`config.mk`:
```
export PLATFORM = asap7
export DESIGN_NAME = pipeline_hazard_ctrl
export DESIGN_NICKNAME = d
export VERILOG_FILES = /design/src/rtl/pipeline_hazard_ctrl.sv
export SDC_FILE = /design/constraint.sdc
export NUM_CORES = 1
export LEC_CHECK = 0
export BUFFER_PORTS_ARGS = -buffer_cell BUFx2_ASAP7_75t_R
export CAP_MARGIN = 20
export CORE_UTILIZATION = 43
export CORNER = TC
export CTS_BUF_LIST = BUFx8_ASAP7_75t_R
export DETAILED_ROUTE_END_ITERATION = 6
export GPL_ROUTABILITY_DRIVEN = 0
export MAX_ROUTING_LAYER = M5
export PLACE_DENSITY = 0.84
export SYNTH_ARGS = -nofsm -noshare
export SYNTH_HDL_FRONTEND = slang
export SYNTH_SLANG_ARGS = --single-unit
```
`constraint.sdc`:
```
# times in ps, capacitances in fF
create_clock -name clock -period 329 [get_ports clock]
set_input_delay 49.35 -clock clock [delete_from_list [all_inputs] [get_ports clock]]
set_output_delay 49.35 -clock clock [all_outputs]
set_load 5 [all_outputs]
```
`src/rtl/pipeline_hazard_ctrl.sv`:
```
// Stall/flush sequencer for the 5-stage LEGv8 pipeline: load-use bubbles, branch squash, dmem freeze with timeout trap.
// Define HAZARD_PERF_CNT_EN to build the stall_cycles / flush_count performance counters.
module pipeline_hazard_ctrl #(
  parameter int MEM_TIMEOUT = 255,
  parameter int TO_W        = 8
) (
  input  logic        clock,
  input  logic        reset,
  input  logic [31:0] if_id_instr,
  input  logic        id_ex_memread,
  input  logic [4:0]  id_ex_write_reg,
  input  logic        ex_mem_branch_taken,
  input  logic        dmem_req,
  input  logic        dmem_ready,
  output logic        pc_write,
  output logic        if_id_write,
  output logic        if_id_flush,
  output logic        id_ex_bubble,
  output logic        id_ex_flush,
  output logic        ex_mem_flush,
  output logic        pipe_hold,
  output logic        mem_error,
  output logic [1:0]  state,
  output logic [31:0] stall_cycles,
  output logic [31:0] flush_count
);

  typedef enum logic [1:0] {
    RUN      = 2'd0,
    MEM_WAIT = 2'd1,
    FLUSH    = 2'd2,
    ERROR    = 2'd3
  } state_e;

  localparam logic [TO_W-1:0] TIMEOUT_LAST = TO_W'(MEM_TIMEOUT - 1);

  state_e          state_q, state_d;
  logic [TO_W-1:0] waitCnt_q, waitCnt_d;
  logic            memError_q, memError_d;

  logic [10:0] opcode;
  logic [4:0]  rn, rm, rt;
  logic        useRm, useRt, loadUse, memStall;
  logic        unusedInstrBits;

  assign opcode = if_id_instr[31:21];
  assign rm     = if_id_instr[20:16];
  assign rn     = if_id_instr[9:5];
  assign rt     = if_id_instr[4:0];
  assign unusedInstrBits = ^if_id_instr[15:10];

  assign useRm = (opcode == 11'b10001011000) || (opcode == 11'b11001011000) ||
                 (opcode == 11'b10001010000) || (opcode == 11'b10101010000);
  assign useRt = (opcode == 11'b11111000000) || (if_id_instr[31:24] == 8'b10110100);

  // X31 is the zero register, so a load targeting it can never feed a consumer.
  assign loadUse = id_ex_memread && (id_ex_write_reg != 5'd31) &&
                   ((id_ex_write_reg == rn) ||
                    (useRm && (id_ex_write_reg == rm)) ||
                    (useRt && (id_ex_write_reg == rt)));

  assign memStall = dmem_req && !dmem_ready;

  always_comb begin
    pc_write     = 1'b0;
    if_id_write  = 1'b0;
    if_id_flush  = 1'b0;
    id_ex_bubble = 1'b0;
    id_ex_flush  = 1'b0;
    ex_mem_flush = 1'b0;
    pipe_hold    = 1'b0;
    if (reset) begin
      pipe_hold = 1'b1;
    end else if (state_q == ERROR || memStall) begin
      pipe_hold = 1'b1;
    end else if (ex_mem_branch_taken) begin
      pc_write     = 1'b1;
      if_id_flush  = 1'b1;
      id_ex_flush  = 1'b1;
      ex_mem_flush = 1'b1;
    end else if (loadUse) begin
      id_ex_bubble = 1'b1;
    end else begin
      pc_write    = 1'b1;
      if_id_write = 1'b1;
    end
  end

  always_comb begin
    state_d    = state_q;
    waitCnt_d  = waitCnt_q;
    memError_d = memError_q;
    unique case (state_q)
      RUN, FLUSH: begin
        if (memStall) begin
          waitCnt_d = TO_W'(1);
          if (MEM_TIMEOUT <= 1) begin
            state_d    = ERROR;
            memError_d = 1'b1;
          end else begin
            state_d = MEM_WAIT;
          end
        end else if (state_q == RUN && ex_mem_branch_taken) begin
          state_d = FLUSH;
        end else begin
          state_d = RUN;
        end
      end
      MEM_WAIT: begin
        if (memStall) begin
          waitCnt_d = waitCnt_q + TO_W'(1);
          if (waitCnt_q >= TIMEOUT_LAST) begin
            state_d    = ERROR;
            memError_d = 1'b1;
          end
        end else begin
          state_d   = RUN;
          waitCnt_d = '0;
        end
      end
      default: state_d = ERROR;
    endcase
  end

  // Falling edge matches the edge on which the pipeline registers latch.
  always_ff @(negedge clock or posedge reset) begin
    if (reset) begin
      state_q    <= RUN;
      waitCnt_q  <= '0;
      memError_q <= 1'b0;
    end else begin
      state_q    <= state_d;
      waitCnt_q  <= waitCnt_d;
      memError_q <= memError_d;
    end
  end

  assign state     = state_q;
  assign mem_error = memError_q;

`ifdef HAZARD_PERF_CNT_EN
  logic [31:0] stallCnt_q, flushCnt_q;

  // Both counters saturate rather than wrap so long runs stay meaningful.
  always_ff @(negedge clock or posedge reset) begin
    if (reset) begin
      stallCnt_q <= '0;
      flushCnt_q <= '0;
    end else begin
      if (!pc_write && stallCnt_q != 32'hFFFF_FFFF) stallCnt_q <= stallCnt_q + 32'd1;
      if (ex_mem_flush && flushCnt_q != 32'hFFFF_FFFF) flushCnt_q <= flushCnt_q + 32'd1;
    end
  end

  assign stall_cycles = stallCnt_q;
  assign flush_count  = flushCnt_q;
`else
  assign stall_cycles = 32'd0;
  assign flush_count  = 32'd0;
`endif

endmodule
```
# Yosys cells after proc, flatten, opt, wreduce, memory -nomap -nowiden
# Index checks and enable logic that the tools add are counted.
# totals
register_bits,11
inputBits,43
output_inout_bits,74
wordCells,63
# op_classes
add_sub_neg,1
n_lt_le_gt_ge,1
eq_ne,15
muxes,24
reduce_logical,19
# op_table
operator,n
"11-bit == test, second input constant",5
1-bit 2-to-1 mux,16
8-bit 2-to-1 mux,2
8-bit one-hot mux with 2 select lines,1
5-bit == test,3
"8-bit by 1-bit adder with 8-bit output, second input constant",1
"8-bit == test, second input constant",1
"8-bit >= comparator, second input constant",1
2-bit 2-to-1 mux,4
1-bit logical OR,7
1-bit logical AND,6
"5-bit inequality test, second input constant",1
"2-bit == test, second input constant",2
2-bit one-hot mux with 2 select lines,1
"3-bit inequality test, second input constant",1
3-bit AND reduction,1
"2-bit by 1-bit == test with 1-bit output, second input constant",1
2-bit logical NOT,1
"2-bit inequality test, second input constant",1
2-bit AND reduction,1
2-bit nonzero test,1
2-bit OR reduction,1
1-bit logical NOT,1

# Depth between registers and ports, before layout
# Gate-level depths: netlist of run 1.
# depth
word_depth,12
mapped_depth,6
mapped_depth_nobuf,5

==> results of run 1 <==
==> routing by layer <==
| layer | track usage [%] | wire length (um) | vias to the layer above |
|---|---|---|---|
| M1 | - | - | 607 |
| M2 | 12.3 | 127 | 726 |
| M3 | 11.9 | 166 | 160 |
| M4 | 3.32 | 54 | 67 |
| M5 | 6.23 | 59 | 0 |
| M6 | - | 0 | 0 |
| M7 | - | 0 | - |
==> worst max-delay path: cells and delay by family, from the launching register on <==
kind / cells / cell delay, ps
flip-flops: 1 / 59
AO/OA/AOI/OAI: 2 / 85
buffers and inverters: 1 / 21
==> metrics by stage <==
step	total power, W	area [um2]	std cells	util (%)
floorplan	0.000128	23.0	256	-
global placement	0.000131	23.6	292	54.8
detailed placement	0.000132	23.6	292	54.8
CTS	0.000195	25.4	308	59.1
global route	0.000205	25.5	309	59.3
finish	0.000196	25.5	309	59.3
==> state kept, by name (all words and copies together) (netlist names) <==
signal	count
waitCnt_q	8
state	2
mem_error	1
==> final timing paths <==
path / end / depth (start not counted)
hold / removal: waitCnt_q[3] / 1
hold reg to reg: waitCnt_q[3] / 1
min in group asynchronous: waitCnt_q[2] / 2
max in group asynchronous: waitCnt_q[5] / 2
setup reg to reg: waitCnt_q[7] / 4
setup / recovery: if_id_write / 3
==> cell type report <==
cell class,count,area [um2],share of cell area (%)
Clock buffer,3,0.525,2.06
Timing Repair Buffer,59,5.16,20.2
Clock inverter,12,0.554,2.17
Tap cell,48,1.40,5.48
Multi-Input combinational cell,81,9.42,36.9
Inverter,20,1.02,4.00
Sequential cell,11,4.17,16.3
Tie cell,75,3.28,12.8
==> repair_timing <==
| action | 4_1_cts | 5_1_grt |
|---|---|---|
| pin swaps | 2 | 1 |
| setup endpoints to repair | 10 | 10 |
| gates resized for setup | 28 | 0 |
| setup buffers | 3 | 2 |
==> kinds of logic (layout without fill, tap and decap cells) <==
kind of cell	Yosys count	in the layout	share of synthesized area [%]
other	2	75	0.451
flip-flops	11	11	21.5
AND/OR/NAND/NOR	37	37	18.5
XOR/XNOR	16	16	13.3
buffers and inverters	89	94	30.4
AO/OA/AOI/OAI	28	28	15.8
==> layout by cell type (no fill, tap or decap), drive strengths merged <==
master,instances
AND4,6
NOR3,2
NOR2,2
XNOR2,15
OR4,4
OAI22,1
INV,32
AOI22,1
XOR2,1
TIEHI,11
OAI21,9
OR3,4
AO21,9
OA211,3
DFFASRHQN,11
TIELO,64
AND3,5
AND5,2
OR2,1
AND2,3
OA21,4
NAND2,8
AOI211,1
BUF,62
==> power breakdown <==
part	internal [W]	total (W)	switching (W)
clock network	0.0000379	0.0000650	0.0000271
registers	0.0000335	0.0000409	0.00000741
logic	0.0000360	0.0000897	0.0000537
total	0.000107	0.000196	0.0000882
==> run_results.csv, run 1 <==
group,metric,value,unit
grt,grt_pass1_vias,1701,
critical_path,rrSetupSlack,63,ps
placed_design,dp_slack,-53.7,ps
cells_and_area,antenna_cells,0,
floorplan,chipWidth,8.71,um
cells_and_area,nFillCells,242,
run,drv_cap,0,
clock_tree,cts_buffer_depth,2,
critical_path,cp_cell_sequence,"OA211x2 > OA211x2 > BUFx6f",
critical_path,reg2reg_from,"waitCnt_q[0]",
floorplan,start_util,45.0,%
route,viasPerCell,5.05,
logic_synthesis,syn_area,19.4,um2
power_and_ir_drop,p_leak,18.6,nW
critical_path,cp-start-kind,"flip-flop",
critical_path,cpPeakStageDelay,59,ps
outcome,status,"finished, violations left",
clock_tree,h-tree-depth,1,
sta,relSlewSlack,70.1,%
placed_design,portBuffers,46,
logic_synthesis,synth.avg_cell_area,0.106,um2
logic_synthesis,ys_seq_area_share,21.5,%
grt,grt_pass1_wl,677,um
power_and_ir_drop,p_per_area,7660,mW/mm2
cells_and_area,final_nets,305,
logic_synthesis,synthCells,183,
floorplan,die-area,75.9,um2
outcome,failed_checks,"negative setup slack",
critical_path,endpoint_kind,"output port",
route,drtAntennaViolNets,0,
sta,finalHoldViolCount,0,
cells_and_area,drive_above_1_share,36.4,%
route,drcViolationCount,0,
clock_tree,clk_pin_slew,9,ps
route,wl_per_cell,1.32,um
logic_synthesis,yosysTopAreaCell,"BUFx2",
critical_path,worstSetupPathType,"flip-flop to output port",
logic_synthesis,synth_top_area_share,25.6,%
critical_path,startpoint,"state[0]",
logic_synthesis,synth-warning-count,1,
hold_path,hp-start,"waitCnt_q[3]",
route,drt-pass1-iter-count,2,
clock_tree,cts_hold_buf,0,
sta,fin_ws,-109,ps
hold_path,hp-class,"flip-flop to flip-flop",
cells_and_area,areaGrowthSynthToFinish,31.8,%
power_and_ir_drop,peakVddDrop,1.62,mV
grt,grt_max_degree,13,
floorplan,fp.dieH,8.71,um
logic_synthesis,yosysMostFrequentCell,"BUFx2",
sta,rsz0062_at_grt,"true",
floorplan,num_rows,24,
grt,grt-ovfl-total,0,
floorplan,ios,117,
route,drtIter0Drc,12,
route,num_vias,1560,
critical_path,worst_ep_arrival_time,388,ps
logic_synthesis,synth_common_cells,"BUFx2, INVx1, XNOR2x2",
critical_path,cp_max_fo,5,
logic_synthesis,synthArstFlopShare,100,%
sta,fin_setup_tns,-823,ps
floorplan,core-area,43.0,um2
sta,final_max_slew_viol_count,0,
logic_synthesis,ys_top_cells_by_area,"BUFx2, DFFASRHQNx1, XNOR2x2",
clock_tree,clock-root-buffer,"BUFx8",
route,wl,408,um
sta,fin_skew,2.85,ps
clock_tree,clock-sinks,11,
logic_synthesis,ys_ff_latch,11,
critical_path,slowest_stage,"DFFASRHQNx1",
clock_tree,cts_tree,"built",
grt,grt_usage,8.78,%
placed_design,hpwl,361,um
sta,finalSetupViolCount,10,
critical_path,crit_top_cell,"OA211x2",
critical_path,crit_required,280,ps
sta,tightestPinTransition,95.6,ps
logic_synthesis,synth_ff_type,"DFFASRHQNx1",
sta,fin_hold_ws,63.4,ps
clock_tree,clkLatencyLatePin,57,ps
clock_tree,numCtsBuffers,3,
logic_synthesis,synth.distinct_cells,26,
Note: power is estimated with default switching activity, not from simulation.
==> run 2: changes to the inputs <==
--- a/config.mk
+++ b/config.mk
@@ -14,6 +14,7 @@
 export GPL_ROUTABILITY_DRIVEN = 0
 export MAX_ROUTING_LAYER = M5
 export PLACE_DENSITY = 0.84
+export SKIP_LAST_GASP = 1
 export SYNTH_ARGS = -nofsm -noshare
 export SYNTH_HDL_FRONTEND = slang
 export SYNTH_SLANG_ARGS = --single-unit
==> run 2 against run 1 <==
  * The run still ends with negative setup slack unresolved
  * Utilization is 0.20 points higher
  * Die area stayed put
  * Final area is 0.34% higher
  * Clock skew hardly changed
  * Largest cell class unchanged
==> run_results.csv, run 2 (synthesis results as in run 1) <==
group,metric,value,unit
sta,fin_setup_tns,-868,ps
grt,grt-ovfl-total,0,
clock_tree,clock-root-buffer,"BUFx8",
grt,grt_pass1_wl,680,um
sta,fin_skew,2.85,ps
floorplan,ios,117,
power_and_ir_drop,peakVddDrop,1.62,mV
route,drtIter0Drc,13,
sta,fin_ws,-110,ps
floorplan,start_util,45.0,%
cells_and_area,areaGrowthSynthToFinish,32.2,%
cells_and_area,final_nets,306,
critical_path,reg2reg_depth,4,
floorplan,chipWidth,8.71,um
placed_design,portBuffers,46,
outcome,status,"finished, violations left",
clock_tree,cts_buffer_depth,2,
route,wl_per_cell,1.34,um
cells_and_area,largest_register_ff_count,8,
clock_tree,h-tree-depth,1,
run,drv_cap,0,
grt,grt_pass1_vias,1702,
hold_path,hold-path-cell-count,1,
critical_path,cp-start-kind,"flip-flop",
critical_path,startpoint,"state[0]",
floorplan,die-area,75.9,um2
route,drcViolationCount,0,
critical_path,worstSetupPathType,"flip-flop to output port",
critical_path,worst_ep_arrival_time,390,ps
power_and_ir_drop,p_per_area,7660,mW/mm2
cells_and_area,mostFrequentLayoutCell,"TIELOx1",
clock_tree,cts_hold_buf,0,
cells_and_area,multiInputGateArea,9.42,um2
placed_design,hpwl,361,um
critical_path,endpoint_kind,"output port",
cells_and_area,antenna_cells,0,
cells_and_area,seqCellArea,4.17,um2
sta,relSlewSlack,70.1,%
clock_tree,clkLatencyLatePin,57,ps
outcome,failed_checks,"negative setup slack",
cells_and_area,nFillCells,245,
critical_path,rrSetupSlack,63,ps
cells_and_area,layout_common_cells,"TIELOx1, BUFx2, INVx1",
route,wl,414,um
floorplan,fp.dieH,8.71,um
sta,finalHoldViolCount,0,
critical_path,cp_max_fo,5,
clock_tree,cts_tree,"built",
route,num_vias,1571,
sta,finalSetupViolCount,10,
grt,grt_max_degree,13,
floorplan,num_rows,24,
sta,final_max_slew_viol_count,0,
clock_tree,numCtsBuffers,3,
route,drt-pass1-iter-count,2,
hold_path,hp-class,"flip-flop to flip-flop",
clock_tree,clock-sinks,11,
route,drtAntennaViolNets,0,
route,viasPerCell,5.07,
placed_design,dp_slack,-53.7,ps
floorplan,core-area,43.0,um2
grt,grt_usage,8.86,%
cells_and_area,regMostFlops,"waitCnt_q",
clock_tree,clk_pin_slew,9,ps
critical_path,crit_required,280,ps
cells_and_area,drive_above_1_share,36.6,%
power_and_ir_drop,p_leak,18.7,nW
sta,rsz0062_at_grt,"true",
sta,tightestPinTransition,95.5,ps
critical_path,reg2reg_from,"waitCnt_q[0]",
hold_path,hp-start,"waitCnt_q[3]",
run 2: layout make-up:
| cell class | count | area share [%] |
|---|---|---|
| tap | 48 | 5.46 |
| timing repair buffer | 60 | 20.5 |
| clock buffer | 3 | 2.05 |
| multi-input combinational | 81 | 36.8 |
| inverter | 20 | 3.98 |
| tie | 75 | 12.8 |
| sequential | 11 | 16.3 |
| clock inverter | 12 | 2.16 |
run 2: worst max-delay path, stage by stage (launching register included):
cell and delay [ps]:
DFFASRHQNx1 59, OA211x2 43, OA211x2 43, BUFx6f 21
run 2: stage by stage:
stage / std cells / hold WS (ps) / total power (W) / area [um2] / util, %
floorplan: 256 / 53.8 / 0.000128 / 23.0 / -
global placement: 292 / 63.7 / 0.000131 / 23.6 / 54.8
detailed placement: 292 / 64.3 / 0.000132 / 23.6 / 54.8
CTS: 308 / 64.0 / 0.000195 / 25.4 / 59.0
global route: 310 / 65.7 / 0.000205 / 25.6 / 59.5
finish: 310 / 63.3 / 0.000196 / 25.6 / 59.5
run 2: timing repair:
item,CTS,global route
setup buffers,3,3
cloned,0,0
resized for setup,27,1
pin swaps,2,2
setup endpoints to repair,10,10
run 2: final timing paths:
kind | endpoint
max in group asynchronous | waitCnt_q[5]
min in group asynchronous | waitCnt_q[2]
min reg2reg | waitCnt_q[3]
max reg2reg | waitCnt_q[7]
max | if_id_write
min | waitCnt_q[3]
run 2: where the power goes:
group	internal, W	switching (W)
Sequential	0.0000335	0.00000740
Combinational	0.0000364	0.0000539
Clock	0.0000379	0.0000272
Total	0.000108	0.0000884
run 2: metal layers:
layer | global-route usage, % | wire length (um)
M2 | 12.2 | 128
M3 | 12.2 | 172
M4 | 3.38 | 54
M5 | 6.23 | 59
M6 | - | 0
M7 | - | 0
==> run 3: changes to the inputs <==
--- a/config.mk
+++ b/config.mk
@@ -13,7 +13,7 @@
 export DETAILED_ROUTE_END_ITERATION = 6
 export GPL_ROUTABILITY_DRIVEN = 0
 export MAX_ROUTING_LAYER = M5
-export PLACE_DENSITY = 0.84
+export PLACE_DENSITY = 0.92
 export SKIP_LAST_GASP = 1
 export SYNTH_ARGS = -nofsm -noshare
 export SYNTH_HDL_FRONTEND = slang
==> run 3 against run 2 <==
  * The run still ends with negative setup slack unresolved
  * Global-route usage up 0.13 points
  * Via count is 0.57% higher
  * Combinational power is 6.4% higher
  * Wire length rose by 1.4%
  * Largest power group unchanged
==> run_results.csv, run 3 (synthesis results as in run 1) <==
group,metric,value,unit
clock_tree,numCtsBuffers,3,
sta,fin_ws,-107,ps
cells_and_area,largest_register_ff_count,8,
floorplan,core-area,43.0,um2
sta,finalHoldViolCount,0,
critical_path,worst_ep_arrival_time,386,ps
floorplan,fp.dieH,8.71,um
power_and_ir_drop,power_frac_comb,48.9,%
placed_design,hpwl,367,um
run,drv_cap,0,
floorplan,chipWidth,8.71,um
hold_path,hp-start,"waitCnt_q[3]",
clock_tree,cts_tree,"built",
grt,busiest_layer,"M3",
cells_and_area,final_nets,309,
cells_and_area,drive_above_1_share,36.6,%
sta,fin_hold_ws,63.6,ps
clock_tree,cts_buffer_depth,2,
hold_path,hold-path-cell-count,1,
route,wl,420,um
critical_path,cp-start-kind,"flip-flop",
cells_and_area,antenna_cells,0,
sta,fin_setup_tns,-784,ps
critical_path,startpoint,"state[0]",
sta,rsz0062_at_grt,"true",
floorplan,num_rows,24,
grt,grt_pass1_vias,1695,
grt,grt_pass1_wl,676,um
hold_path,hp-class,"flip-flop to flip-flop",
cells_and_area,mostFrequentLayoutCell,"TIELOx1",
route,drt-m2-wl,138,um
clock_tree,clock-sinks,11,
sta,relSlewSlack,68.5,%
power_and_ir_drop,swShare,44.4,%
clock_tree,clk_pin_slew,8,ps
critical_path,rrSetupSlack,51,ps
power_and_ir_drop,p_per_area,7630,mW/mm2
critical_path,cp_max_fo,5,
grt,grt_max_degree,13,
grt,grt_usage,8.98,%
power_and_ir_drop,p_leak,18.8,nW
outcome,failed_checks,"negative setup slack",
cells_and_area,seqCellArea,4.17,um2
sta,final_max_slew_viol_count,0,
cells_and_area,regMostFlops,"waitCnt_q",
critical_path,worstSetupPathType,"flip-flop to output port",
clock_tree,cts_hold_buf,0,
route,drt-pass1-iter-count,2,
grt,globalRoutem2Util,12.8,%
clock_tree,h-tree-depth,1,
power_and_ir_drop,pwr-share-seq,19.4,%
critical_path,cpPeakStageDelay,58,ps
cells_and_area,nFillCells,238,
grt,grt_use_m3,12.9,%
power_and_ir_drop,internal_power,0.000109,W
clock_tree,clkLatencyLatePin,56,ps
route,wl_m4,48,um
sta,finalSetupViolCount,10,
placed_design,portBuffers,46,
route,drcViolationCount,0,
sta,fin_skew,2.51,ps
critical_path,slowest_stage,"DFFASRHQNx1",
route,num_vias,1580,
placed_design,dp_slack,-51.6,ps
grt,grt-ovfl-total,0,
outcome,status,"finished, violations left",
power_and_ir_drop,p_sw,0.0000873,W
cells_and_area,layout_common_cells,"TIELOx1, BUFx2, INVx1",
critical_path,reg2reg_from,"state[0]",
route,dr_wl_m3,192,um
critical_path,cp_cell_sequence,"OA211x2 > OA211x2 > BUFx4f",
route,wl_per_cell,1.34,um
critical_path,crit_required,280,ps
route,drtIter0Drc,16,
route,viasPerCell,5.05,
power_and_ir_drop,peakVddDrop,2.12,mV
cells_and_area,multiInputGateArea,9.42,um2
critical_path,reg2reg_depth,9,
critical_path,crit_top_cell,"OA211x2",
grt,use_m4,3.91,%
route,drtAntennaViolNets,0,
floorplan,die-area,75.9,um2
floorplan,ios,117,
cells_and_area,layout.cells.non_filler,313,
floorplan,start_util,45.0,%
clock_tree,clock-root-buffer,"BUFx8",
critical_path,endpoint_kind,"output port",
sta,tightestPinTransition,101,ps
cells_and_area,areaGrowthSynthToFinish,33.0,%
placed_design,dpl.cell_count,293,
power_and_ir_drop,pwr-share-clk,31.8,%
-- run 3: changes by cell type in the layout (fill, tap and decap cells not counted), sizes merged --
cell / delta
BUF: +3
-- run 3: what timing repair did --
| action | CTS | global route |
|---|---|---|
| gates cloned | 0 | 0 |
| resized for setup | 24 | 1 |
| endpoints found under the setup margin | 10 | 10 |
| setup buffers | 3 | 3 |
| pin swaps | 2 | 1 |
-- run 3: power by group through the flow --
stage / sequential (W) / clock [W] / combinational (W)
after floorplan: 0.0000405 / 0.00000829 / 0.0000796
after global placement: 0.0000383 / 0.00000829 / 0.0000873
after detailed placement: 0.0000383 / 0.00000829 / 0.0000883
after CTS: 0.0000382 / 0.0000628 / 0.0000939
after global routing: 0.0000386 / 0.0000671 / 0.0000998
final: 0.0000381 / 0.0000625 / 0.0000960
-- run 3: critical path, delay by kind of cell (launching register included) --
kind / cells / cell delay [ps]
flip-flops: 1 / 58
AO/OA/AOI/OAI: 2 / 84
buffers and inverters: 1 / 23
-- run 3: cell type report --
| class | count | area share, % |
|---|---|---|
| Clock buffer | 3 | 2.04 |
| Sequential cell | 11 | 16.2 |
| Multi-Input combinational cell | 81 | 36.6 |
| Inverter | 20 | 3.96 |
| Tap cell | 48 | 5.43 |
| Clock inverter | 12 | 2.04 |
| Timing Repair Buffer | 63 | 21.1 |
| Tie cell | 75 | 12.7 |
-- run 3: final timing paths --
check                                to
min in group asynchronous  waitCnt_q[3]
min reg2reg                waitCnt_q[3]
max in group asynchronous  waitCnt_q[2]
max                         if_id_write
max reg2reg                waitCnt_q[2]
min                        waitCnt_q[3]
-- run 3: layer usage --
layer / vias to the layer above / part of all wire [%]
M7: - / 0
M6: 0 / 0
M5: 0 / 9.8
M4: 67 / 11
M3: 154 / 46
M2: 744 / 33
M1: 615 / -
-- run 3: metrics by stage --
| stage | cell area (um2) | util [%] | power, W |
|---|---|---|---|
| 2_1_floorplan | 23.0 | - | 0.000128 |
| 3_3_place_gp | 23.7 | 55.0 | 0.000134 |
| 3_5_place_dp | 23.7 | 55.0 | 0.000135 |
| 4_1_cts | 25.5 | 59.2 | 0.000195 |
| 5_1_grt | 25.8 | 59.9 | 0.000206 |
| 6_report | 25.8 | 59.9 | 0.000197 |
